===== config.mk =====
export PLATFORM = ihp-sg13g2
export DESIGN_NAME = time_chain_ctrl
export DESIGN_NICKNAME = d
export VERILOG_FILES = /design/src/rtl/time_chain_ctrl.sv
export SDC_FILE = /design/constraint.sdc
export NUM_CORES = 1
export LEC_CHECK = 0
export BUFFER_PORTS_ARGS = -buffer_cell sg13g2_buf_2
export CAP_MARGIN = 15
export CORE_ASPECT_RATIO = 0.8
export CORE_UTILIZATION = 35
export DETAILED_ROUTE_END_ITERATION = 6
export PLACE_DENSITY = 0.55
export SLEW_MARGIN = 20
export SYNTH_ARGS = -nofsm -noshare
export SYNTH_HDL_FRONTEND = slang
export SYNTH_SLANG_ARGS = --single-unit

===== constraint.sdc =====
create_clock -name clk -period 1.9 [get_ports clk]
set_clock_uncertainty 0.05 [all_clocks]
set_input_delay 0.19 -clock clk [delete_from_list [all_inputs] [get_ports clk]]
set_output_delay 0.19 -clock clk [all_outputs]
set_load 0.01 [all_outputs]

===== src/rtl/time_chain_ctrl.sv =====
// Seconds/minutes/hours counter chain with tick prescaler and RUN/SET/HOLD control.
// Optional feature macro: AUTO_REPEAT_EN (held change auto-repeats in SET mode).
module time_chain_ctrl #(
    parameter int TICK_DIV   = 50000000,
    parameter int SEC_MOD    = 60,
    parameter int MIN_MOD    = 60,
    parameter int HOUR_MOD   = 24,
    parameter int REPEAT_DLY = 16,
    parameter int REPEAT_PER = 4
) (
    input  logic                        clk,
    input  logic                        rst,
    input  logic [1:0]                  mode,
    input  logic                        turn,
    input  logic                        change,
    output logic [$clog2(SEC_MOD)-1:0]  sec,
    output logic [$clog2(MIN_MOD)-1:0]  min,
    output logic [$clog2(HOUR_MOD)-1:0] hour,
    output logic [1:0]                  sel,
    output logic                        tick_m,
    output logic                        tick_h,
    output logic                        tick_d
);

    localparam int SW = $clog2(SEC_MOD);
    localparam int MW = $clog2(MIN_MOD);
    localparam int HW = $clog2(HOUR_MOD);
    localparam int PW = $clog2(TICK_DIV);

    localparam logic [SW-1:0] SEC_MAX  = SW'(SEC_MOD - 1);
    localparam logic [MW-1:0] MIN_MAX  = MW'(MIN_MOD - 1);
    localparam logic [HW-1:0] HOUR_MAX = HW'(HOUR_MOD - 1);
    localparam logic [PW-1:0] PRE_MAX  = PW'(TICK_DIV - 1);

    if (TICK_DIV < 2 || SEC_MOD < 2 || MIN_MOD < 2 || HOUR_MOD < 2 ||
        REPEAT_PER < 1 || REPEAT_DLY <= REPEAT_PER) begin : g_bad_params
        $error("time_chain_ctrl: illegal parameter combination");
    end

    typedef enum logic [1:0] {
        MODE_RUN  = 2'b00,
        MODE_SET  = 2'b01,
        MODE_HOLD = 2'b10
    } mode_e;

    typedef enum logic [1:0] {
        SEL_SEC  = 2'b00,
        SEL_MIN  = 2'b01,
        SEL_HOUR = 2'b10
    } sel_e;

    mode_e         cur_mode;
    sel_e          sel_dec;
    logic [PW-1:0] prescale;
    logic          turn_q;
    logic          change_q;
    logic          turn_rise;
    logic          change_rise;
    logic          inc;

    // NOTE: every combinational output gets a value on every path, so no latch is inferred.
    always_comb begin
        cur_mode = MODE_HOLD;
        case (mode)
            2'b00:   cur_mode = MODE_RUN;
            2'b01:   cur_mode = MODE_SET;
            default: cur_mode = MODE_HOLD;
        endcase
    end

    always_comb begin
        sel_dec = SEL_HOUR;
        case (sel)
            2'b00:   sel_dec = SEL_SEC;
            2'b01:   sel_dec = SEL_MIN;
            default: sel_dec = SEL_HOUR;
        endcase
    end

    assign turn_rise   = turn & ~turn_q;
    assign change_rise = change & ~change_q;

`ifdef AUTO_REPEAT_EN
    localparam int RW = $clog2(REPEAT_DLY + 1);
    localparam logic [RW-1:0] RPT_LAST   = RW'(REPEAT_DLY - 1);
    localparam logic [RW-1:0] RPT_RELOAD = RW'(REPEAT_DLY - REPEAT_PER);

    // rpt_cnt = 0 means disarmed; only a real change edge arms it.
    logic [RW-1:0] rpt_cnt;
    logic          rpt_fire;

    assign rpt_fire = (cur_mode == MODE_SET) && change && change_q && !turn_rise &&
                      (rpt_cnt == RPT_LAST);
    assign inc      = change_rise | rpt_fire;

    always_ff @(posedge clk or posedge rst) begin
        if (rst) begin
            rpt_cnt <= '0;
        end else if (cur_mode != MODE_SET || !change || turn_rise) begin
            rpt_cnt <= '0;
        end else if (change_rise) begin
            rpt_cnt <= RW'(1);
        end else if (rpt_fire) begin
            rpt_cnt <= RPT_RELOAD;
        end else if (rpt_cnt != '0) begin
            rpt_cnt <= rpt_cnt + RW'(1);
        end
    end
`else
    assign inc = change_rise;
`endif

    // NOTE: sequential state uses non-blocking assignments so all cascaded fields update together.
    always_ff @(posedge clk or posedge rst) begin
        if (rst) begin
            sec      <= '0;
            min      <= '0;
            hour     <= '0;
            sel      <= SEL_HOUR;
            prescale <= '0;
            turn_q   <= 1'b0;
            change_q <= 1'b0;
            tick_m   <= 1'b0;
            tick_h   <= 1'b0;
            tick_d   <= 1'b0;
        end else begin
            turn_q   <= turn;
            change_q <= change;
            tick_m   <= 1'b0;
            tick_h   <= 1'b0;
            tick_d   <= 1'b0;
            // Outside RUN the prescaler sits at 0, so every entry into RUN starts a full period.
            prescale <= '0;
            case (cur_mode)
                MODE_RUN: begin
                    if (prescale != PRE_MAX) begin
                        prescale <= prescale + PW'(1);
                    end else if (sec != SEC_MAX) begin
                        sec <= sec + SW'(1);
                    end else begin
                        sec    <= '0;
                        tick_m <= 1'b1;
                        if (min != MIN_MAX) begin
                            min <= min + MW'(1);
                        end else begin
                            min    <= '0;
                            tick_h <= 1'b1;
                            if (hour != HOUR_MAX) begin
                                hour <= hour + HW'(1);
                            end else begin
                                hour   <= '0;
                                tick_d <= 1'b1;
                            end
                        end
                    end
                end
                MODE_SET: begin
                    if (inc) begin
                        case (sel_dec)
                            SEL_SEC:  sec  <= (sec  == SEC_MAX)  ? '0 : sec  + SW'(1);
                            SEL_MIN:  min  <= (min  == MIN_MAX)  ? '0 : min  + MW'(1);
                            default:  hour <= (hour == HOUR_MAX) ? '0 : hour + HW'(1);
                        endcase
                    end
                    if (turn_rise) begin
                        case (sel_dec)
                            SEL_HOUR: sel <= SEL_MIN;
                            SEL_MIN:  sel <= SEL_SEC;
                            default:  sel <= SEL_HOUR;
                        endcase
                    end
                end
                default: ;
            endcase
        end
    end

endmodule


# --- Yosys cells after proc, flatten, opt, wreduce, memory -nomap -nowiden ---
# Index checks and enable logic that the tools add are counted.
op_classes:
  addsub: 4
  eq_ne: 19
  n_mux: 38
  n_bitwise: 4
  reduce_logical: 10
ops:
  columns: ["operator", "count"]
  rows:
  - ["2-to-1 mux 6 bit", 11]
  - ["2-to-1 mux 26 bit", 2]
  - ["2-to-1 mux 5 bit", 7]
  - ["adder 26 x 1 -> 26 bit, second input constant", 1]
  - ["!= test 26 bit, second input constant", 1]
  - ["case mux 6 bit (2 select lines)", 2]
  - ["adder 6 x 1 -> 6 bit, second input constant", 2]
  - ["== test 6 bit, second input constant", 2]
  - ["2-to-1 mux 1 bit", 12]
  - ["!= test 2 bit, second input constant", 6]
  - ["!= test 6 bit, second input constant", 2]
  - ["case mux 2 bit (2 select lines)", 3]
  - ["case mux 5 bit (2 select lines)", 1]
  - ["== test 2 x 1 -> 1 bit, second input constant", 4]
  - ["logical NOT 2 bit", 4]
  - ["AND reduction 6 bit", 1]
  - ["adder 5 x 1 -> 5 bit, second input constant", 1]
  - ["== test 5 bit, second input constant", 1]
  - ["!= test 5 bit, second input constant", 1]
  - ["AND reduction 5 bit", 1]
  - ["AND reduction 4 bit", 1]
  - ["bitwise AND 1 bit", 2]
  - ["== test 2 bit, second input constant", 1]
  - ["!= test 2 x 1 -> 1 bit, second input constant", 1]
  - ["4 further kinds", 5]
totals:
  regBits: 50
  input_bits: 6
  out_inout_bits: 22
  word_cells: 85

# --- Longest topological paths before layout ---
# Gate-level depths: netlist of run 1.
logic_depth:
  depth_word: 7
  depth_mapped: 7
  depth_no_buf: 6

# --- Worst setup path before layout of run 1 ---
# OpenSTA, ideal clock, no wires.
synth_path:
  path_kind: "register to register"
  startpoint: "register prescale[0]"
  endpoint: "register hour[2]"
  setup_time_ps: 123
  arrival_ps: 1270
  required_time_ps: 1727
  slack_ps: 457
  stages_incl_launch_ff: 7
  path_buffers: 0
  synth_period_minus_slack_ps: 1443
  cell_sequence: "dfrbpq_1 -> and4_2 -> nand4_1 -> or4_1 -> a221oi_1 -> nand3_1 -> xnor2_1"
synth_via:
  elab_chain_len: 3
synth_rtl:
  columns: ["element", "line_no", "source"]
  rows:
  - ["start: declaration", "54", "logic [PW-1:0] prescale;"]
  - ["start signal: assignment", "137", "prescale <= prescale + PW'(1);"]
  - ["!= test 26 bit", "136", "if (prescale != PRE_MAX) begin"]
  - ["!= test 2 bit (no source line)", null, null]
  - ["AND reduction 6 bit (no source line)", null, null]
  - ["end signal: assignment", "149", "hour <= hour + HW'(1);"]
  - ["end signal: assignment", "162", "default: hour <= (hour == HOUR_MAX) ? '0 : hour + HW'(1);"]
  - ["end: declaration", "18", "output logic [$clog2(HOUR_MOD)-1:0] hour,"]
# No other way between the ends.
# A chain may end at the register's enable or synchronous reset.

# --- Worst setup path after layout of run 1 ---
layout_path:
  startpoint: "register prescale[0]"
  endpoint: "register hour[3]"
# Same word-level chain as after synthesis.

==> impl_metrics.yaml, run 1 <==
status:
  status: "completed"
cts:
  clkSinkCount: 50
  cts_root_buf: "buf_4"
  max-clock-path-buffers: 2
  cts_tree: "done"
  path_clk_slew_ps: 50
  htreeDepth: 3
  clk_latency_ps: 240
  cts_buffers: 9
setup_path:
  cp_max_fo: 6
  crit_path_end_kind: "flop"
  worstPathRequired_ps: 1970
  critPathLaunchType: "flop"
  setup.worst_path.class: "reg -> reg"
  arrival_ps: 1670
routing:
  wl_mm: 6.798
  vias_per_cell: 5.924
  wl_per_cell_um: 23.36
  dr_wl_metal3_mm: 3.263
  drc_errors: 0
  antenna_left: 0
  metal2_length_mm: 3.508
  metal4_length_um: 26
  drt_first_iter_violations: 87
  drtPass1Iterations: 4
  vias: 1724
synth:
  synth_cell_types: 28
  yosys.cell_count.top_type: "dfrbpq_1"
  synth-seq-cells: 50
  synth_compound_area_share_pct: 4.740
  synth_nets: 243
  synth.avg_cell_area_um2: 18.25
  netlist_instances: 237
  yosys-top-cells-count: "dfrbpq_1, nor2_1, nand2_1, xor2_1, o21ai_1"
  synth_largest_area_cell: "dfrbpq_1"
  ys_warn_count: 1
  synth_mux_area_share_pct: 1.678
  synth_ff_type: "dfrbpq_1"
  seq_area_frac_synth_pct: 56.63
  synth_xor_area_share_pct: 10.40
  synthTopCellsByArea: "dfrbpq_1, xor2_1, nor2_1"
  yosys.area.top_type_share_pct: 56.63
  synth_comb_area_leader: "simple AND/OR/NAND/NOR gates"
  syn_area_mm2: 0.004326
  yosys.area_share.simple_pct: 24.58
placement:
  port_buffers: 27
  gp_congestion: 0.4842
  dp_hpwl_mm: 5.115
sta:
  hold_viol_final: 0
  holdWs_ps: 174.7
  max_clock_freq_ghz: 0.6253
  min_period_ps: 1599
  finalSetupTns_ps: 0
  final-setup-viol-count: 0
  rsz0062_at_grt: "false"
  slew_headroom_pct: 85.40
  worst_pin_slew_ps: 366.0
  fin_crit_sh_pct: 84.17
  slew_viol_final: 0
  drv_fanout: 0
power_and_ir_drop:
  ir_drop_v: 0.003708
  p_int_mw: 1.822
  power_frac_seq_pct: 71.3
  clkPwrFrac_pct: 18.9
  power_density_mw_per_mm2: 461.8
  switching_power_mw: 0.4111
  p_leak_nw: 442.7
  p_comb_share_pct: 9.8
  swShare_pct: 18.40
floorplan:
  std_cell_rows: 25
  die_h_um: 134.4
  dieWidth_um: 159.3
  initial_core_util_pct: 36.96
  core_mm2: 0.01170
  io_pins: 28
  taps: 0
  dieArea_mm2: 0.02141
grt:
  antenna_found_initial: 0
  grt_pass1_wl_mm: 10.94
  grt_pass1_vias: 1825
  grt_usage_pct: 4.536
  overflow: 0
  grt_start_max_net_pins: 9
min_path:
  hp-class: "in -> reg"
layout:
  fin_nets: 293
  layout-drive-gt1-share_pct: 13.40
  synthToLayoutAreaGrowth_pct: 11.83
  diodes: 0
flow_run:
  cap_viol_max_count: 0
metal layers:
layer,vias to the layer above,global-route usage [%],part of all wire (%)
Metal1,943,-,-
Metal3,12,8.052,48
Metal4,0,0,0.38
Metal5,-,0,0
Metal2,769,10.38,52
placed cells by master, fill, tap and decap left out:
cell type      netlist  final
dfrbpq_1            50     50
nor2_1              35     35
buf_2                2     28
nand2_1             21     21
xor2_1              18     18
o21ai_1             15     15
buf_1                4     15
nand3_1             14     14
xnor2_1             13     13
inv_1                7     13
buf_4                0      9
nor3_1               6      6
nand2b_1             6      6
or2_1                5      5
and2_1               5      5
nand4_1              5      5
and3_1               4      4
mux2_1               4      4
nand3b_1             3      3
or4_1                3      3
nor2b_1              3      3
and4_1               3      3
a21oi_1              3      3
nor4_1               2      2
a221oi_1             2      2
dlygate4sd3_1        0      2
and4_2               1      1
nor4_2               1      1
a21o_1               1      1
or3_1                1      1
flip-flops by register name, indices dropped and copies added, names as in the netlist, 2 cells and up:
name,flops
hour,5
min,6
prescale,26
sec,6
sel,2
cells by family after synthesis:
logic type	Yosys count
compound gates	21
flops	50
simple gates	118
buf+inv	13
mux	4
xor+xnor	31
layout make-up:
class	count	area [um^2]
clock buffer	9	130.6
clock inverter	6	32.66
fill	734	6866
inverter	7	38.10
multi-input combinational	174	1791
sequential	50	2449
timing repair buffer	45	395.5
worst paths after layout:
kind | endpoint | start | cells past startpoint | slack (ps)
max in group asynchronous | tick_d$_DFF_PP0_ | rst | 4 | 1110
setup / recovery | hour[3]$_DFFE_PP0P_ | prescale[0]$_DFF_PP0_ | 5 | 300
hold reg to reg | hour[2]$_DFFE_PP0P_ | hour[2]$_DFFE_PP0P_ | 1 | 250
hold / removal | hour[0]$_DFFE_PP0P_ | mode[1] | 3 | 170
setup reg to reg | hour[3]$_DFFE_PP0P_ | prescale[0]$_DFF_PP0_ | 5 | 300
min in group asynchronous | sec[2]$_DFFE_PP0P_ | rst | 2 | 210
worst max-delay path, cell delays in order, from the launching register on:
cell and delay (ps):
dfrbpq_1 240, and4_2 230, nand4_1 190, or4_1 250, a221oi_1 310, mux2_1 220
metrics by stage:
step           total power, mW  instances  setup slack [ps]  utilization [%]  instance area (um^2)
6_report                 2.234        291             300.7            41.33                  4837
5_1_grt                  2.327        291             144.0            41.33                  4837
4_1_cts                  2.256        291             292.4            41.33                  4837
3_5_place_dp             1.835        274             303.2            39.66                  4641
3_3_place_gp             1.834        274             340.9            39.66                  4641
2_1_floorplan            1.720        237             457.0                -                  4326
power groups by stage:
| stage | logic, mW | registers, mW | clock network (mW) |
|---|---|---|---|
| after floorplan | 0.0955 | 1.62 | 0 |
| after global placement | 0.219 | 1.61 | 0 |
| after detailed placement | 0.220 | 1.61 | 0 |
| after CTS | 0.224 | 1.59 | 0.437 |
| after global routing | 0.245 | 1.60 | 0.479 |
| final | 0.218 | 1.59 | 0.422 |
timing repair:
action,in CTS,in global routing
gates resized for setup,0,0
setup buffers,0,0
hold endpoints to repair,2,0
hold buffers,2,0
Note: power is estimated with default switching activity, not from simulation.
==> run 2: changes to the inputs <==
==> constraint.sdc (replaced) <==
create_clock -name clk -period 1.6 [get_ports clk]
set_clock_uncertainty 0.05 [all_clocks]
set_input_delay 0.16 -clock clk [delete_from_list [all_inputs] [get_ports clk]]
set_output_delay 0.16 -clock clk [all_outputs]
set_load 0.01 [all_outputs]
==> run 2 against run 1 <==
  * Non-clock buffer count increased by 10
  * Critical endpoint is now hour[2]$_DFFE_PP0P_
  * Flip-flop and latch count unchanged
  * Count of clock-buffer cells in the layout unchanged
  * Wire length increased by 0.84%
  * Maximum frequency increased by 6.8%
  * Combinational power increased by 18%
  * Cell count increased by 3.4%
  * Worst setup slack got worse by 200 ps
  * Critical path depth increased by 2
  * Highest routed layer unchanged
  * Register-to-register slack got worse by 200 ps
  * Utilization increased by 0.71 points
==> impl_metrics.yaml, run 2 (same netlist as run 1, synthesis figures left out) <==
setup_path:
  critPathLaunchType: "flop"
  worstPathRequired_ps: 1670
  slowest_stage: "dfrbpq_1"
  rr_worst_depth: 7
  max_stage_delay_ps: 240
  ff2ff_setup_slack_ps: 100
  setup.worst_path.class: "reg -> reg"
  crit_path_end_kind: "flop"
  timing.rr.start: "prescale[0]$_DFF_PP0_"
  cp_max_fo: 6
  reg2reg_to: "hour[2]$_DFFE_PP0P_"
  arrival_ps: 1570
  crit_chain: "and4_2 -> nand4_1 -> or4_1 -> a221oi_1 -> buf_2 -> nand3_1 -> xnor2_1"
  critPathLaunch: "prescale[0]$_DFF_PP0_"
placement:
  placedInstanceArea_mm2: 0.004687
  gp_congestion: 0.4851
  dp_hpwl_mm: 5.193
  dp_slack_ps: 75.76
  port_buffers: 27
routing:
  drtPass1Iterations: 4
  wl_per_cell_um: 22.77
  metal2_length_mm: 3.356
  metal4_length_um: 63
  drt_first_iter_violations: 123
  antenna_left: 0
  drc_errors: 0
  wl_mm: 6.855
  vias_per_cell: 5.767
  vias: 1736
  dr_wl_metal3_mm: 3.435
floorplan:
  die_h_um: 134.4
  dieArea_mm2: 0.02141
  initial_core_util_pct: 36.96
  dieWidth_um: 159.3
  taps: 0
  io_pins: 28
  std_cell_rows: 25
  core_mm2: 0.01170
cts:
  max-clock-path-buffers: 2
  clkSinkCount: 50
  cts_buffers: 9
  path_clk_slew_ps: 50
  clk_latency_ps: 240
  cts_root_buf: "buf_4"
  htreeDepth: 3
  cts_tree: "done"
layout:
  seqCellArea_mm2: 0.002449
  fin_nets: 303
  final_common_cell: "dfrbpq_1"
  fillerInstances: 721
  top_register: "prescale"
  top_regs: "prescale: 26 flops, min: 6 flops, sec: 6 flops"
  layout-drive-gt1-share_pct: 14.95
  stdcell_area_mm2: 0.004921
  largest_reg_flops: 26
  synthToLayoutAreaGrowth_pct: 13.76
  multi_input_area_mm2: 0.001793
  final_cell_mix: "dfrbpq_1, nor2_1, buf_2"
  diodes: 0
grt:
  grt_usage_pct: 4.615
  overflow: 0
  antenna_found_initial: 0
  grt_start_max_net_pins: 9
  grt_pass1_wl_mm: 10.90
  grt_pass1_vias: 1793
min_path:
  hold_path_end: "sec[0]$_DFFE_PP0P_"
  holdCritStartpoint: "mode[1]"
  hp-class: "in -> reg"
  whs_path_depth: 3
power_and_ir_drop:
  p_leak_nw: 441.9
  power_density_mw_per_mm2: 538.2
  ir_drop_v: 0.01211
sta:
  fin_crit_sh_pct: 93.61
  drv_fanout: 0
  max_clock_freq_ghz: 0.6677
  slew_headroom_pct: 88.00
  final-setup-viol-count: 0
  worst_pin_slew_ps: 301.0
  min_period_ps: 1498
  slew_viol_final: 0
  setup_ws_ps: 102.3
  rsz0062_at_grt: "true"
  hold_viol_final: 0
flow_run:
  cap_viol_max_count: 0
status:
  status: "completed"
[run 2: changes by cell type in the layout (fill, tap and decap cells not counted), sizes merged]
cell  delta
buf     +10
[run 2: repair_timing]
action	in CTS	in global routing
endpoints found under the setup margin	0	9
setup buffers	0	4
endpoints found under the hold margin	2	0
hold buffers	2	0
resized for setup	0	2
[run 2: worst max-delay path by stage]
| stage | endpoint | depth (start not counted) |
|---|---|---|
| after floorplan | hour[2]$_DFFE_PP0P_ | 6 |
| after global placement | hour[2]$_DFFE_PP0P_ | 6 |
| after detailed placement | hour[2]$_DFFE_PP0P_ | 6 |
| after CTS | hour[2]$_DFFE_PP0P_ | 6 |
| after global routing | hour[2]$_DFFE_PP0P_ | 7 |
| final | hour[2]$_DFFE_PP0P_ | 7 |
[run 2: cell type report]
class	count	share of cell area, %
flip-flops and latches	50	49.78
multi-input cells	174	36.43
repair buffers	55	9.698
clock buffers	9	2.655
inverters	7	0.7743
clock inverters	6	0.6637
[run 2: worst max-delay path, delay by kind of cell (launching register included)]
kind / cells / cell delay (ps)
buffers and inverters: 1 / 120
XOR/XNOR: 1 / 100
flip-flops: 1 / 240
AND/OR/NAND/NOR: 4 / 710
AO/OA/AOI/OAI: 1 / 150
[run 2: per-layer routing]
metal   vias up  share of wire [%]  GRT usage, %
Metal1      967                  -             -
Metal3       16                 50         8.325
Metal4        0               0.92             0
Metal2      753                 49         10.38
Metal5        -                  0             0
[run 2: per-stage QoR]
step / hold slack (ps) / instances / utilization [%] / power, mW / setup TNS [ps]
after floorplan: 142.2 / 237 / - / 2.042 / 0
after global placement: 210.4 / 280 / 40.05 / 2.173 / 0
after global routing: 144.8 / 301 / 42.05 / 2.746 / -10.54
after CTS: 121.3 / 297 / 41.72 / 2.675 / 0
final: 127.6 / 301 / 42.05 / 2.648 / 0
after detailed placement: 211.9 / 280 / 40.05 / 2.175 / 0
[run 2: power by group]
group	internal, mW	switching (mW)
sequential	1.82	0.0669
clock	0.219	0.280
combinational	0.121	0.137
total	2.16	0.483
==> run 3: changes to the inputs <==
--- a/config.mk
+++ b/config.mk
@@ -10,7 +10,6 @@
 export CORE_ASPECT_RATIO = 0.8
 export CORE_UTILIZATION = 35
 export DETAILED_ROUTE_END_ITERATION = 6
-export PLACE_DENSITY = 0.55
 export SLEW_MARGIN = 20
 export SYNTH_ARGS = -nofsm -noshare
 export SYNTH_HDL_FRONTEND = slang
==> run 3 against run 2 <==
  * Register-to-register slack got worse by 30 ps
  * Clock power decreased by 1%
  * Sequential share of layout area about the same
  * Combinational power decreased by 2%
  * Flip-flop and latch count unchanged
  * Utilization increased by 0.078 points
  * Global-route usage decreased by 0.34 points
  * Critical path depth decreased by 1
  * Die area unchanged
  * Cell count increased by 0.33%
  * Via count increased by 0.81%
  * Sequential power about the same
  * Critical endpoint unchanged
==> impl_metrics.yaml, run 3 (same netlist as run 1, synthesis figures left out) <==
status:
  status: "completed"
min_path:
  hp-class: "in -> reg"
  holdCritStartpoint: "mode[1]"
sta:
  fin_crit_sh_pct: 95.39
  holdWs_ps: 125.4
  drv_fanout: 0
  max_clock_freq_ghz: 0.6552
  slew_viol_final: 0
  min_period_ps: 1526
  final-setup-viol-count: 0
  slew_headroom_pct: 86.64
  rsz0062_at_grt: "true"
  worst_pin_slew_ps: 334.9
  hold_viol_final: 0
layout:
  fin_nets: 304
  stdcell_area_mm2: 0.004930
  final_common_cell: "dfrbpq_1"
  fillerInstances: 713
  top_regs: "prescale: 26 flops, min: 6 flops, sec: 6 flops"
  diodes: 0
  largest_reg_flops: 26
  layout-drive-gt1-share_pct: 15.23
  top_register: "prescale"
  final_cell_mix: "dfrbpq_1, nor2_1, buf_2"
  synthToLayoutAreaGrowth_pct: 13.97
routing:
  drtPass1Iterations: 4
  antenna_left: 0
  vias: 1750
  wl_per_cell_um: 21.85
  drc_errors: 0
  vias_per_cell: 5.795
  wl_mm: 6.600
  drt_first_iter_violations: 67
floorplan:
  std_cell_rows: 25
  die_h_um: 134.4
  dieArea_mm2: 0.02141
  initial_core_util_pct: 36.96
  dieWidth_um: 159.3
  core_mm2: 0.01170
  io_pins: 28
  taps: 0
flow_run:
  cap_viol_max_count: 0
grt:
  grt_pass1_vias: 1792
  grt_usage_pct: 4.271
  grt_pass1_wl_mm: 10.53
  overflow: 0
  antenna_found_initial: 0
  grt_start_max_net_pins: 9
placement:
  gp_congestion: 0.4691
  dp_hpwl_mm: 4.990
  placedInstanceArea_mm2: 0.004694
  port_buffers: 27
cts:
  clkSinkCount: 50
  path_clk_slew_ps: 50
  cts_buffers: 9
  cts_tree: "done"
  clk_latency_ps: 240
  max-clock-path-buffers: 2
  htreeDepth: 3
  cts_root_buf: "buf_4"
power_and_ir_drop:
  ir_drop_v: 0.005481
  power_density_mw_per_mm2: 536.0
  p_leak_nw: 442.9
  design_power_total_mw: 2.642
setup_path:
  worstPathRequired_ps: 1660
  crit_path_end_kind: "flop"
  critPathLaunch: "prescale[1]$_DFF_PP0_"
  critPathLaunchType: "flop"
  cp_max_fo: 5
  slowest_stage: "or4_1"
  timing.rr.start: "prescale[1]$_DFF_PP0_"
  max_stage_delay_ps: 270
  setup.worst_path.class: "reg -> reg"
  crit_chain: "and4_2 -> nand4_1 -> or4_1 -> a221oi_1 -> nand3_1 -> xnor2_1"
  arrival_ps: 1590
[run 3: layout make-up]
| class | instances | area (um^2) | area share, % |
|---|---|---|---|
| repair buffers | 56 | 480.8 | 9.753 |
| multi-input cells | 174 | 1793 | 36.36 |
| flip-flops and latches | 50 | 2455 | 49.80 |
| inverters | 7 | 38.10 | 0.7729 |
| clock buffers | 9 | 130.6 | 2.650 |
| clock inverters | 6 | 32.66 | 0.6625 |
[run 3: timing repair]
action	CTS	global route
gates resized for setup	0	5
hold endpoints to repair	2	0
setup buffers	0	4
setup endpoints to repair	0	10
hold buffers	2	0
[run 3: worst max-delay path, delay by kind of cell, from the launching register on]
kind | cells | cell delay (ps)
xor+xnor | 1 | 110
simple gates | 4 | 780
compound gates | 1 | 240
flops | 1 | 210
[run 3: layer usage]
layer   GRT usage, %  vias to the layer above  routed length, um
Metal3         7.409                        6               3152
Metal2         10.01                      782               3428
Metal1             -                      962                  -
Metal5             0                        -                  0
Metal4             0                        0                 19
[run 3: where the power goes]
| part | internal, mW | switching, mW |
|---|---|---|
| Sequential | 1.83 | 0.0688 |
| Combinational | 0.121 | 0.132 |
| Clock | 0.219 | 0.275 |
[run 3: path summary, 6_finish.rpt]
| path | endpoint | slack (ps) | cells after the start |
|---|---|---|---|
| max | hour[2]$_DFFE_PP0P_ | 70 | 6 |
| min | sec[0]$_DFFE_PP0P_ | 130 | 3 |
| max reg2reg | hour[2]$_DFFE_PP0P_ | 70 | 6 |
| min reg2reg | sec[1]$_DFFE_PP0P_ | 250 | 1 |
| max in group asynchronous | prescale[21]$_DFF_PP0_ | 880 | 4 |
| min in group asynchronous | sec[4]$_DFFE_PP0P_ | 180 | 2 |
[run 3: per-stage QoR]
stage	setup slack [ps]	setup TNS, ps	std cells	util [%]
CTS	15.94	0	298	41.78
detailed placement	28.82	0	281	40.11
finish	73.82	0	302	42.12
global placement	86.37	0	281	40.11
floorplan	157.0	0	237	-
global route	-29.96	-59.11	302	42.12
